## src/rtl/async_bus_master.sv

```systemverilog
// Initiator for the strobe bus: turns one valid/ready command into a timed
// setup/strobe/hold/recovery cycle and returns a one-cycle response.
module async_bus_master #(
    parameter int SETUP_CYCLES    = 2,
    parameter int STROBE_CYCLES   = 8,
    parameter int HOLD_CYCLES     = 2,
    parameter int RECOVERY_CYCLES = 2
) (
    input  logic        clk,
    input  logic        rst,
    input  logic        cmd_valid,
    output logic        cmd_ready,
    input  logic        cmd_write,
    input  logic [23:0] cmd_addr,
    input  logic [31:0] cmd_wdata,
    input  logic [3:0]  cmd_be,
    output logic        rsp_valid,
    output logic        rsp_write,
    output logic [31:0] rsp_rdata,
    output logic        busy,
    output logic [23:0] address,
    output logic [31:0] data_out,
    input  logic [31:0] data_in,
    output logic [3:0]  be,
    output logic        ws_n,
    output logic        rs_n,
    output logic        as
);

    typedef enum logic [2:0] {
        IDLE    = 3'd0,
        SETUP   = 3'd1,
        STROBE  = 3'd2,
        HOLD    = 3'd3,
        RECOVER = 3'd4
    } state_t;

    // Each phase loads its length minus one so that a count of zero marks its last cycle.
    localparam logic [7:0] SETUP_LOAD    = 8'(SETUP_CYCLES - 1);
    localparam logic [7:0] STROBE_LOAD   = 8'(STROBE_CYCLES - 1);
    localparam logic [7:0] HOLD_LOAD     = 8'(HOLD_CYCLES - 1);
    localparam logic [7:0] RECOVERY_LOAD = 8'(RECOVERY_CYCLES - 1);

    state_t      state_q, state_d;
    logic [7:0]  cnt_q, cnt_d;
    logic        write_q, write_d;
    logic [23:0] address_q, address_d;
    logic [31:0] data_out_q, data_out_d;
    logic [3:0]  be_q, be_d;
    logic        ws_n_q, ws_n_d;
    logic        rs_n_q, rs_n_d;
    logic        as_q, as_d;
    logic        rsp_valid_q, rsp_valid_d;
    logic        rsp_write_q, rsp_write_d;
    logic [31:0] rsp_rdata_q, rsp_rdata_d;

    always_ff @(posedge clk) begin
        if (rst) begin
            state_q     <= IDLE;
            cnt_q       <= 8'd0;
            write_q     <= 1'b0;
            address_q   <= 24'd0;
            data_out_q  <= 32'd0;
            be_q        <= 4'd0;
            ws_n_q      <= 1'b1;
            rs_n_q      <= 1'b1;
            as_q        <= 1'b0;
            rsp_valid_q <= 1'b0;
            rsp_write_q <= 1'b0;
            rsp_rdata_q <= 32'd0;
        end else begin
            state_q     <= state_d;
            cnt_q       <= cnt_d;
            write_q     <= write_d;
            address_q   <= address_d;
            data_out_q  <= data_out_d;
            be_q        <= be_d;
            ws_n_q      <= ws_n_d;
            rs_n_q      <= rs_n_d;
            as_q        <= as_d;
            rsp_valid_q <= rsp_valid_d;
            rsp_write_q <= rsp_write_d;
            rsp_rdata_q <= rsp_rdata_d;
        end
    end

    // Outputs are computed one cycle ahead so every bus pin comes straight from a flop.
    always_comb begin
        state_d     = state_q;
        cnt_d       = cnt_q;
        write_d     = write_q;
        address_d   = address_q;
        data_out_d  = data_out_q;
        be_d        = be_q;
        ws_n_d      = ws_n_q;
        rs_n_d      = rs_n_q;
        as_d        = as_q;
        rsp_valid_d = 1'b0;
        rsp_write_d = rsp_write_q;
        rsp_rdata_d = rsp_rdata_q;

        case (state_q)
            IDLE: begin
                if (cmd_valid) begin
                    state_d    = SETUP;
                    cnt_d      = SETUP_LOAD;
                    write_d    = cmd_write;
                    address_d  = cmd_addr;
                    be_d       = cmd_be;
                    data_out_d = cmd_write ? cmd_wdata : 32'd0;
                    as_d       = 1'b1;
                end
            end
            SETUP: begin
                if (cnt_q == 8'd0) begin
                    state_d = STROBE;
                    cnt_d   = STROBE_LOAD;
                    ws_n_d  = ~write_q;
                    rs_n_d  = write_q;
                end else begin
                    cnt_d = cnt_q - 8'd1;
                end
            end
            STROBE: begin
                if (cnt_q == 8'd0) begin
                    state_d = HOLD;
                    cnt_d   = HOLD_LOAD;
                    ws_n_d  = 1'b1;
                    rs_n_d  = 1'b1;
                    if (!write_q) begin
                        rsp_rdata_d = data_in;
                    end
                end else begin
                    cnt_d = cnt_q - 8'd1;
                end
            end
            HOLD: begin
                if (cnt_q == 8'd0) begin
                    state_d     = RECOVER;
                    cnt_d       = RECOVERY_LOAD;
                    as_d        = 1'b0;
                    rsp_valid_d = 1'b1;
                    rsp_write_d = write_q;
                    if (write_q) begin
                        rsp_rdata_d = 32'd0;
                    end
                end else begin
                    cnt_d = cnt_q - 8'd1;
                end
            end
            RECOVER: begin
                if (cnt_q == 8'd0) begin
                    state_d = IDLE;
                end else begin
                    cnt_d = cnt_q - 8'd1;
                end
            end
            default: begin
                state_d = IDLE;
                ws_n_d  = 1'b1;
                rs_n_d  = 1'b1;
                as_d    = 1'b0;
            end
        endcase
    end

    assign cmd_ready = (state_q == IDLE);
    assign busy      = (state_q != IDLE);
    assign rsp_valid = rsp_valid_q;
    assign rsp_write = rsp_write_q;
    assign rsp_rdata = rsp_rdata_q;
    assign address   = address_q;
    assign data_out  = data_out_q;
    assign be        = be_q;
    assign ws_n      = ws_n_q;
    assign rs_n      = rs_n_q;
    assign as        = as_q;

endmodule
```

## config.mk

```make
export PLATFORM = ihp-sg13g2
export DESIGN_NAME = async_bus_master
export DESIGN_NICKNAME = d
export VERILOG_FILES = /design/src/rtl/async_bus_master.sv
export SDC_FILE = /design/constraint.sdc
export NUM_CORES = 1
export LEC_CHECK = 0
export ABC_CLOCK_PERIOD_IN_PS = 1620
export BUFFER_PORTS_ARGS = -buffer_cell sg13g2_buf_4
export CAP_MARGIN = 30
export CORE_MARGIN = 20
export CORE_UTILIZATION = 51
export DETAILED_ROUTE_END_ITERATION = 8
export PLACE_DENSITY = 0.82
export REMOVE_ABC_BUFFERS = 1
export SLEW_MARGIN = 20
export SYNTH_ARGS = -nofsm -noshare
export SYNTH_HDL_FRONTEND = slang
export SYNTH_SLANG_ARGS = --single-unit
```

## constraint.sdc

```tcl
create_clock -name clk -period 1.62 [get_ports clk]
set_input_delay 0.324 -clock clk [delete_from_list [all_inputs] [get_ports clk]]
set_output_delay 0.324 -clock clk [all_outputs]
set_load 0.01 [all_outputs]
```

# After elaboration in Yosys (flattened, before gate mapping)
# Index checks and enable logic that the tools add are counted.
[totals]
latchBits = 0
output_inout_bits = 99
memories = 0
ramBits = 0
rom_bits = 0
register_bits = 109
[classes]
reduce_logical = 16
addsub = 1
n_eq_ne = 12
n_lt_le_gt_ge = 0
n_bitwise = 4
n_shift = 0
multipliers = 0
div = 0
mux = 26
[op_table]
columns = ["operator", "count"]
rows = [
  ["$mux 32", 5],
  ["$pmux 32 s2", 1],
  ["$mux 8", 4],
  ["$pmux 8 s4", 1],
  ["$ne 2x2->1 const B", 8],
  ["$mux 3", 5],
  ["$pmux 3 s5", 1],
  ["$reduce_and 5->1", 2],
  ["$pmux 1 s3", 3],
  ["$reduce_and 3->1", 3],
  ["$logic_not 8->1", 1],
  ["$sub 8x1->8 const B", 1],
  ["$eq 3x2->1 const B", 2],
  ["$mux 1", 6],
  ["$reduce_or 3->1", 2],
  ["$not 1->1", 4],
  ["$reduce_and 2->1", 2],
  ["$reduce_bool 4->1", 1],
  ["$reduce_or 2->1", 2],
  ["$eq 3x1->1 const B", 1],
  ["$eq 3x3->1 const B", 1],
  ["$logic_not 3->1", 1],
  ["$reduce_bool 3->1", 1],
  ["$reduce_bool 2->1", 1],
]

# Depth between registers and ports, before layout
# Gate-level depths: netlist (run 1).
[depth]
ltp_word = 4
depth_mapped = 9
mapped_depth_nobuf = 6

# Least setup slack after synthesis (run 1)
# Ideal clock, no wire load.
[synth_timing]
kind = "reg-to-reg"
startpoint = "register cnt_q[0]"
endpoint = "register rsp_rdata_q[10] (netlist: rsp_rdata[10])"
arrival_time_ns = 1.119
setup_time_ns = 0.126
period_less_slack_ns = 1.246
t_required_ns = 1.494
stages_incl_launch_ff = 10
path_buffers = 4
setup_slack_ns = 0.374
path_cell_list = "dfrbpq_1 > buf_16 > nor4_2 > and2_1 > buf_8 > and3_1 > buf_8 > buf_16 > nand3_1 > a21oi_1"
[synth_via]
elab_chain_cells = 3
elab_cells_between_ends = 4
cone_classes = "2 x eq/ne; 2 x reduce/logical"
[synth_lines]
columns = ["element", "line_no", "source"]
rows = [
  ["from (decl)", "45", "logic [7:0] cnt_q, cnt_d;"],
  ["from (signal assigned)", "73", "cnt_q <= cnt_d;"],
  ["$logic_not 8->1 (*)", "125, 138", ""],
  ["$ne 2x2->1 (no line)", "n/a", ""],
  ["$reduce_and 5->1 (no line) (*)", "n/a", ""],
  ["to (signal assigned)", "83", "rsp_rdata_q <= rsp_rdata_d;"],
  ["to (decl)", "55", "logic [31:0] rsp_rdata_q, rsp_rdata_d;"],
]
# Mark *: on every way between the ends. The rest lies on a longest branch, timed or not.
# A chain may end at the register's enable or synchronous reset.

# Worst setup path in the final report (run 1)
[layout_timing]
startpoint = "register state_q[1]"
endpoint = "register address_q[17] (netlist: address[17])"
[layout_via]
elab_chain_cells = 2
[layout_lines]
columns = ["element", "line_no", "source"]
rows = [
  ["from (decl)", "44", "state_t state_q, state_d;"],
  ["from (signal assigned)", "72", "state_q <= state_d;"],
  ["$logic_not 3->1", "102", "case (state_q)"],
  ["$reduce_and 2->1 (no line)", "n/a", ""],
  ["to (signal assigned)", "75", "address_q <= address_d;"],
  ["to (decl)", "47", "logic [23:0] address_q, address_d;"],
]
# No other way between the ends.

==> run_results.csv, run 1 <==
group,metric,value,unit
floorplan,die_h,175,um
yosys,synth-seq-area-share,0.573,
hold_path,min-delay-start,"cmd_be[0]",
layout,area.sequential,5340,um^2
drt,drc,0,
worst_setup_path,endpoint,"address[17]",
placed_design,port_buffers,194,
layout,antenna_cells,0,
clock_tree,cts.sinks,109,
drt,first_iter_violations,272,
sta,rsz0062_at_grt,"no",
clock_tree,cts_tree,"done",
yosys,synth.most_common_cell,"nand2_1",
worst_setup_path,end_kind,"flop",
clock_tree,clkLatencyLatePin,0.33,ns
yosys,ys_seq_elements,109,
floorplan,rows,35,
sta,setup_violations,0,
yosys,yosysWarnings,1,
yosys,yosysTopAreaCellShare,0.573,
clock_tree,holdBufCountCts,0,
layout,finalNetCount,968,
pwr,switching_share,0.232,
drt,routed-wl-metal3,10400,um
layout,final_area,13100,um^2
worst_setup_path,r2r_end,"address[17]",
placed_design,place_hpwl,18600,um
job,cap_violations,0,
worst_setup_path,worstPathMaxFanout,8,
yosys,yosys.area.top_type,"dfrbpq_1",
clock_tree,clkTransAtPathRegs,0.04,ns
clock_tree,htree_num_levels,4,
sta,hold_viol,0,
yosys,syn_avg_cell_area,17.5,um^2
sta,worstMarginPinSlew,0.293,ns
sta,layout_min_cycle_time,1.51,ns
pwr,p_sw,1.68,mW
drt,metal2Wirelength,11200,um
clock_tree,clk_root_buffer_cell,"buf_4",
sta,relSlewSlack,0.883,
placed_design,place_ws,0.123,ns
floorplan,chipWidth,175,um
pwr,clkPwrFrac,0.191,
placed_design,place_congestion,0.611,
floorplan,initial_core_util,0.523,
grt,grt_usage,0.0966,
yosys,netlist_instances,534,
drt,wl_metal4,412,um
grt,grt_max_degree,17,
sta,drv_fanout,1,
sta,timing.final.crit_share,0.931,
yosys,synth.cell_area,9320,um^2
grt,grt_pass1_wl,33700,um
pwr,p_seq_frac,0.580,
drt,drtPass1Iterations,4,
grt,antenna_found_initial,0,
floorplan,coreArea,17800,um^2
worst_setup_path,critPathArrivalTime,1.71,ns
sta,tns,0,ns
layout,syn_to_final_growth,40.4,%
pwr,p_comb_frac,0.229,
layout,nFillCells,803,
clock_tree,clk_path_buf_depth,2,
pwr,power.leakage,394,nW
floorplan,die_area,30700,um^2
drt,postRouteAntennaNets,0,
worst_setup_path,reg2reg_from,"state_q[1]",
floorplan,pin_count,195,
pwr,cellInternalPower,5.58,mW
run_status,status,"finished, violations left",
run_status,violations,"max-fanout violations",
yosys,ys_top_cells_by_count,"nand2_1, dfrbpq_1, a21oi_1, nand3_1, buf_1",
worst_setup_path,startpoint_type,"flop",
worst_setup_path,crit_start,"state_q[1]",
drt,vias,4627,
drt,avgViaCountPerCell,5.30,
worst_setup_path,r2r_slack,0.11,ns
grt,overflow,0,
worst_setup_path,critPathKind,"reg2reg",
yosys,yosys-top-cells-area,"dfrbpq_1, nand2_1, a21oi_1",
clock_tree,cts_made_buffers,17,
drt,routed_wl,22000,um
sta,skew,0.00586,ns
placed_design,place_area,12700,um^2
worst_setup_path,r2r_cells,8,
sta,fmax,663,MHz
layout,multi_input_area,3200,um^2
sta,finalMaxSlewViolations,0,
drt,routedWlPerCell,25.2,um
grt,first_global_vias,4876,
layout,drive_gt1_frac,0.253,
hold_path,holdCritPathClass,"in2reg",
pwr,peakVddDrop,0.0101,V
yosys,synth_flop_cell,"dfrbpq_1",
floorplan,nWellTaps,0,
sta,setup_slack,0.112,ns
yosys,ys_types,31,
pwr,power-per-cell-area,555,nW/um^2
worst_setup_path,worstPathRequired,1.82,ns
worst max-delay path: stages (launching register included):
cell and delay (ns):
dfrbpq_1 0.22, nor2_2 0.14, nand2_2 0.13, inv_1 0.10, and2_1 0.20, buf_1 0.20, buf_1 0.20, nand2_1 0.10
a21oi_1 0.08
layout by cell type, fill, tap and decap left out, drive strengths merged, types with 4 or more instances in the layout:
| cell | n |
|---|---|
| buf | 276 |
| o21ai | 5 |
| nor4 | 4 |
| nor2 | 7 |
| a22oi | 6 |
| a21oi | 105 |
| tiehi | 109 |
| dfrbpq | 109 |
| nand2 | 136 |
| inv | 10 |
| nand2b | 7 |
| nand3 | 73 |
| a21o | 4 |
| nor3 | 4 |
stage by stage:
step	hold WS (ns)	cells	power [mW]	utilization
after floorplan	0.273	594	5.00	-
final	0.160	873	7.26	0.734
after CTS	0.137	873	7.29	0.733
after detailed placement	0.283	853	5.90	0.710
after global routing	0.123	873	7.56	0.734
after global placement	0.281	853	5.83	0.710
flip-flops by register name, indices dropped and copies added, names as in the netlist, 3 cells and up:
signal / cells
be: 4
address: 24
data_out: 32
rsp_rdata: 32
state_q: 3
cnt_q: 8
what timing repair did:
item / CTS / global route
endpoints found under the setup margin: 0 / 7
setup buffers: 0 / 0
gates resized for setup: 0 / 3
cell families (layout without fill, tap and decap cells):
kind of cell              Yosys count  count (layout)  share of synthesized area
other                               1             109                   0.000778
xor gates and xnor gates            2               2                    0.00311
DFF                               109             109                      0.573
AOI/OAI and AO/OA                 122             122                      0.123
buffers and inverters              55             286                     0.0829
and+or+nand+nor                   245             245                      0.218
per-layer routing:
layer | global-route usage | vias up | part of all wire
Metal5 | 0 | - | 0.0016
Metal3 | 0.161 | 84 | 0.47
Metal4 | 0.000885 | 3 | 0.019
Metal1 | - | 2466 | -
Metal2 | 0.233 | 2074 | 0.51
worst min-delay path by stage:
stage / endpoint / slack, ns / cells after the start
after floorplan: cnt_q[7] / 0.27 / 2
after global placement: ws_n / 0.28 / 2
after detailed placement: ws_n / 0.28 / 2
after CTS: address[2] / 0.14 / 3
after global routing: be[0] / 0.12 / 3
final: be[0] / 0.16 / 3
cell type report:
| class | count | share of cell area |
|---|---|---|
| sequential | 109 | 0.408 |
| timing repair buffer | 259 | 0.253 |
| multi-input combinational | 369 | 0.245 |
| tie | 109 | 0.0604 |
| clock buffer | 17 | 0.0299 |
| inverter | 7 | 0.00291 |
| clock inverter | 3 | 0.00125 |
power groups by stage:
stage,combinational [mW],clock [mW],sequential (mW)
2_1_floorplan,0.721,0,4.28
3_3_place_gp,1.60,0,4.23
3_5_place_dp,1.65,0,4.25
4_1_cts,1.66,1.43,4.21
5_1_grt,1.82,1.51,4.23
6_report,1.67,1.39,4.21
Power figures use the tool's default switching activity.
==> run 2, diff against run 1 <==
- PLACE_DENSITY: 0.82 -> not set
- PLACE_DENSITY_LB_ADDON: not set -> 0.25
==> run 2 against run 1 <==
  * The flow still finishes with violations (max-fanout violations)
  * Via count fell by 1.2%
  * Clock power is essentially flat
  * Critical path depth unchanged
  * Die area did not move
  * Design area barely moved
  * Sequential power about the same
  * Global-route usage down 0.23 points
  * Register-to-register slack better by 0.07 ns
  * Largest cell class unchanged
  * Sequential share of layout area barely moved
  * Flip-flop and latch count unchanged
  * Combinational power is essentially flat
  * Critical path type unchanged
  * Core utilization rose by 0.061 points
  * Highest routed layer is now Metal4
==> run_results.csv, run 2 (synthesis results as in run 1) <==
group,metric,value,unit
sta,finalMaxSlewViolations,0,
clock_tree,clkTransAtPathRegs,0.04,ns
sta,worstMarginPinSlew,0.275,ns
layout,drive_gt1_frac,0.262,
worst_setup_path,r2r_slack,0.18,ns
placed_design,place_ws,0.180,ns
layout,syn_to_final_growth,40.5,%
placed_design,place_hpwl,18200,um
drt,wl_metal4,384,um
sta,relSlewSlack,0.890,
drt,drc,0,
clock_tree,clk_path_buf_depth,2,
grt,grt_max_degree,17,
drt,drtPass1Iterations,4,
hold_path,holdCritPathClass,"in2reg",
layout,final_util,0.734,
grt,first_global_vias,4701,
floorplan,die_area,30700,um^2
placed_design,port_buffers,194,
placed_design,place_congestion,0.601,
sta,whs,0.149,ns
grt,antenna_found_initial,0,
worst_setup_path,critPathKind,"reg2reg",
drt,postRouteAntennaNets,0,
floorplan,nWellTaps,0,
floorplan,initial_core_util,0.523,
clock_tree,clk_root_buffer_cell,"buf_4",
layout,antenna_cells,0,
floorplan,pin_count,195,
clock_tree,htree_num_levels,4,
worst_setup_path,r2r_cells,8,
grt,overflow,0,
hold_path,min-delay-start,"cmd_addr[14]",
drt,routed_wl,21400,um
drt,first_iter_violations,231,
sta,skew,0.00553,ns
floorplan,coreArea,17800,um^2
clock_tree,post-cts-setup-buffer-count,0,
placed_design,place_area,12700,um^2
floorplan,chipWidth,175,um
pwr,power-per-cell-area,553,nW/um^2
clock_tree,holdBufCountCts,0,
run_status,violations,"max-fanout violations",
pwr,power.leakage,395,nW
clock_tree,cts.sinks,109,
worst_setup_path,critPathArrivalTime,1.65,ns
worst_setup_path,endpoint,"address[13]",
worst_setup_path,worstPathRequired,1.83,ns
drt,avgViaCountPerCell,5.24,
floorplan,die_h,175,um
pwr,peakVddDrop,0.0106,V
sta,setup_violations,0,
layout,finalNetCount,968,
worst_setup_path,r2r_end,"address[13]",
floorplan,rows,35,
layout,layout_commonest_cell,"buf_4",
layout,nFillCells,796,
job,cap_violations,0,
clock_tree,cts_tree,"done",
run_status,status,"finished, violations left",
drt,routed-wl-metal3,9730,um
worst_setup_path,worstPathCellList,"nor2_2 -> nand2_2 -> inv_1 -> and2_1 -> buf_4 -> buf_1 -> nand2_1 -> a21oi_1",
layout,final_area,13100,um^2
sta,drv_fanout,1,
layout,layout_common_cells,"buf_4, nand2_1, dfrbpq_1, tiehi, a21oi_1",
drt,routedWlPerCell,24.6,um
worst_setup_path,max_stage_delay,0.22,ns
pwr,p_total,7.25,mW
drt,vias,4573,
worst_setup_path,cp_slowest_cell,"dfrbpq_1",
sta,setup_slack,0.180,ns
sta,layout_min_cycle_time,1.44,ns
sta,timing.final.crit_share,0.889,
worst_setup_path,crit_start,"state_q[1]",
grt,grt_pass1_wl,32800,um
grt,grt_usage,0.0942,
sta,rsz0062_at_grt,"no",
clock_tree,cts_made_buffers,17,
clock_tree,clkLatencyLatePin,0.34,ns
worst_setup_path,startpoint_type,"flop",
sta,fmax,694,MHz
sta,hold_viol,0,
drt,metal2Wirelength,11300,um
worst_setup_path,reg2reg_from,"state_q[1]",
worst_setup_path,worstPathMaxFanout,8,
drt,dr.max_layer_used,"Metal4",
clock_tree,cts_resized,0,
worst_setup_path,end_kind,"flop",
==> run 2: layer usage <==
metal | global-route usage | up-vias
Metal2 | 0.239 | 2032
Metal5 | 0 | -
Metal1 | - | 2458
Metal4 | 0 | 0
Metal3 | 0.148 | 83
==> run 2: worst max-delay path, delay by kind of cell, from the launching register on <==
| kind | cells | cell delay [ns] |
|---|---|---|
| and+or+nand+nor | 4 | 0.57 |
| buffers and inverters | 3 | 0.45 |
| DFF | 1 | 0.22 |
| AOI/OAI and AO/OA | 1 | 0.08 |
==> run 2: area by class of cell <==
class / instances / area (um^2) / share of cell area
Inverter: 7 / 38.1 / 0.00291
Multi-Input combinational cell: 369 / 3200 / 0.245
Tie cell: 109 / 791 / 0.0604
Sequential cell: 109 / 5340 / 0.408
Clock inverter: 3 / 16.3 / 0.00125
Clock buffer: 17 / 392 / 0.0299
Timing Repair Buffer: 259 / 3320 / 0.253
==> run 2: how the worst min path moves through the flow <==
stage	endpoint	slack, ns	cells after the start
floorplan	cnt_q[7]	0.27	2
global placement	rs_n	0.28	2
detailed placement	ws_n	0.28	2
CTS	address[14]	0.14	3
global route	address[10]	0.13	3
finish	address[14]	0.15	3
==> run 2: power by group <==
part | internal, mW | switching [mW]
Sequential | 4.07 | 0.135
Combinational | 0.764 | 0.901
Clock | 0.752 | 0.626
Total | 5.59 | 1.66
==> run 2: metrics by stage <==
stage          setup TNS, ns  cells
2_1_floorplan          -7.07    594
3_3_place_gp               0    853
3_5_place_dp               0    853
4_1_cts                    0    873
5_1_grt                    0    873
6_report                   0    873
==> run 3, diff against run 2 <==
- REMOVE_ABC_BUFFERS: 1 -> not set
==> run 3 against run 2 <==
  * The run still ends with max-fanout violations unresolved
  * Routed wire length increased by 4.5%
  * Clock skew decreased by 0.00071 ns
  * Die area unchanged
  * Count of clock-buffer cells in the layout unchanged
  * Flip-flop and latch count unchanged
  * Register-to-register slack got worse by 0.04 ns
  * Core utilization increased by 0.19 points
  * Critical path type unchanged
  * Worst hold slack improved by 0.0062 ns
  * Final cell count decreased by 0.23%
  * Global-route usage increased by 0.56 points
==> run_results.csv, run 3 (synthesis results as in run 1) <==
group,metric,value,unit
run_status,status,"finished, violations left",
run_status,violations,"max-fanout violations",
pwr,power-per-cell-area,558,nW/um^2
clock_tree,cts_tree,"done",
sta,hold_viol,0,
layout,multi_input_area,3210,um^2
drt,routed_wl,22400,um
layout,area.sequential,5340,um^2
worst_setup_path,reg2reg_from,"cnt_q[4]",
grt,overflow,0,
sta,tns,0,ns
drt,metal2Wirelength,12800,um
drt,routed-wl-metal3,9010,um
grt,grt_use_metal4,0.00103,
clock_tree,htree_num_levels,4,
sta,fmax,677,MHz
sta,setup_violations,0,
job,cap_violations,0,
floorplan,pin_count,195,
floorplan,rows,35,
drt,routedWlPerCell,25.7,um
clock_tree,cts.sinks,109,
worst_setup_path,critPathArrivalTime,1.69,ns
worst_setup_path,critPathKind,"reg2reg",
pwr,p_comb_frac,0.237,
hold_path,min-delay-start,"cmd_addr[15]",
clock_tree,cts_made_buffers,17,
floorplan,coreArea,17800,um^2
sta,rsz0062_at_grt,"no",
pwr,clkPwrFrac,0.190,
worst_setup_path,worstPathMaxFanout,8,
layout,drive_gt1_frac,0.269,
clock_tree,clk_root_buffer_cell,"buf_4",
pwr,p_total,7.34,mW
layout,layout_commonest_cell,"buf_4",
clock_tree,cts_resized,0,
pwr,switching_share,0.233,
pwr,peakVddDrop,0.0148,V
drt,vias,4647,
sta,finalMaxSlewViolations,0,
grt,grt_max_degree,17,
floorplan,initial_core_util,0.523,
worst_setup_path,worstPathRequired,1.83,ns
clock_tree,clkLatencyLatePin,0.34,ns
sta,timing.final.crit_share,0.911,
grt,top_usage_layer,"Metal2",
floorplan,chipWidth,175,um
sta,relSlewSlack,0.857,
clock_tree,clk_path_buf_depth,2,
pwr,p_sw,1.71,mW
layout,finalNetCount,966,
grt,grt_usage,0.0999,
placed_design,place_hpwl,18800,um
grt,grt_pass1_wl,34700,um
sta,skew,0.00481,ns
sta,worstMarginPinSlew,0.359,ns
layout,antenna_cells,0,
floorplan,die_h,175,um
sta,layout_min_cycle_time,1.48,ns
placed_design,port_buffers,194,
grt,antenna_found_initial,0,
drt,drtPass1Iterations,4,
drt,drc,0,
grt,first_global_vias,4898,
pwr,power.leakage,392,nW
floorplan,die_area,30700,um^2
worst_setup_path,max_stage_delay,0.35,ns
sta,whs,0.155,ns
clock_tree,clkTransAtPathRegs,0.04,ns
worst_setup_path,worstPathCellList,"nor4_2 -> and2_1 -> nand3_1 -> buf_2 -> nand2_1 -> a21oi_1",
placed_design,place_congestion,0.576,
layout,syn_to_final_growth,40.9,%
layout,nFillCells,801,
drt,postRouteAntennaNets,0,
pwr,cellInternalPower,5.62,mW
clock_tree,post-cts-setup-buffer-count,0,
drt,first_iter_violations,222,
layout,layout_common_cells,"buf_4, nand2_1, dfrbpq_1, tiehi, a21oi_1",
clock_tree,holdBufCountCts,0,
sta,drv_fanout,1,
drt,wl_metal4,626,um
floorplan,nWellTaps,0,
worst_setup_path,crit_start,"cnt_q[4]",
grt,use_metal3,0.139,
worst_setup_path,startpoint_type,"flop",
worst_setup_path,cp_slowest_cell,"nand3_1",
grt,gr-usage-metal2,0.276,
drt,avgViaCountPerCell,5.34,
worst_setup_path,end_kind,"flop",
hold_path,holdCritPathClass,"in2reg",
pwr,p_seq_frac,0.573,
==> run 3: cell count changes in the layout (fill, tap and decap cells not counted), sizes merged <==
cell,before,now
buf,276,274
==> run 3: per-stage QoR <==
stage,std cells,area (um^2),util,setup slack (ns)
detailed placement,851,12700,0.713,0.172
global placement,851,12700,0.713,0.241
floorplan,642,10100,-,0.374
global route,871,13100,0.736,0.0261
finish,871,13100,0.736,0.144
CTS,871,13100,0.736,0.140
==> run 3: final timing paths <==
path | cells after the start | to | slack, ns
worst max-delay path | 6 | rsp_rdata[20] | 0.14
worst min-delay path | 3 | address[15] | 0.15
worst max register to register | 6 | rsp_rdata[20] | 0.14
worst min register to register | 2 | rsp_rdata[6] | 0.30
==> run 3: cell type report <==
type / count / area share
Clock buffer: 17 / 0.0298
Tie cell: 109 / 0.0602
Timing Repair Buffer: 257 / 0.255
Sequential cell: 109 / 0.406
Clock inverter: 3 / 0.00124
Inverter: 7 / 0.00290
Multi-Input combinational cell: 369 / 0.244
==> run 3: routing by layer <==
metal | share of wire | vias to the layer above
Metal2 | 0.57 | 2066
Metal5 | 0 | -
Metal3 | 0.40 | 121
Metal1 | - | 2460
Metal4 | 0.028 | 0
==> run 3: power groups by stage <==
stage / registers, mW / logic (mW) / clock network (mW)
after floorplan: 4.26 / 1.11 / 0
after global placement: 4.23 / 1.66 / 0
after detailed placement: 4.25 / 1.73 / 0
after CTS: 4.21 / 1.74 / 1.42
after global routing: 4.23 / 1.90 / 1.51
final: 4.21 / 1.74 / 1.39
==> run 3: critical path, delay by kind of cell (launching register included) <==
kind | cells | cell delay [ns]
and+or+nand+nor | 4 | 0.82
buffers and inverters | 1 | 0.21
AOI/OAI and AO/OA | 1 | 0.07
DFF | 1 | 0.23
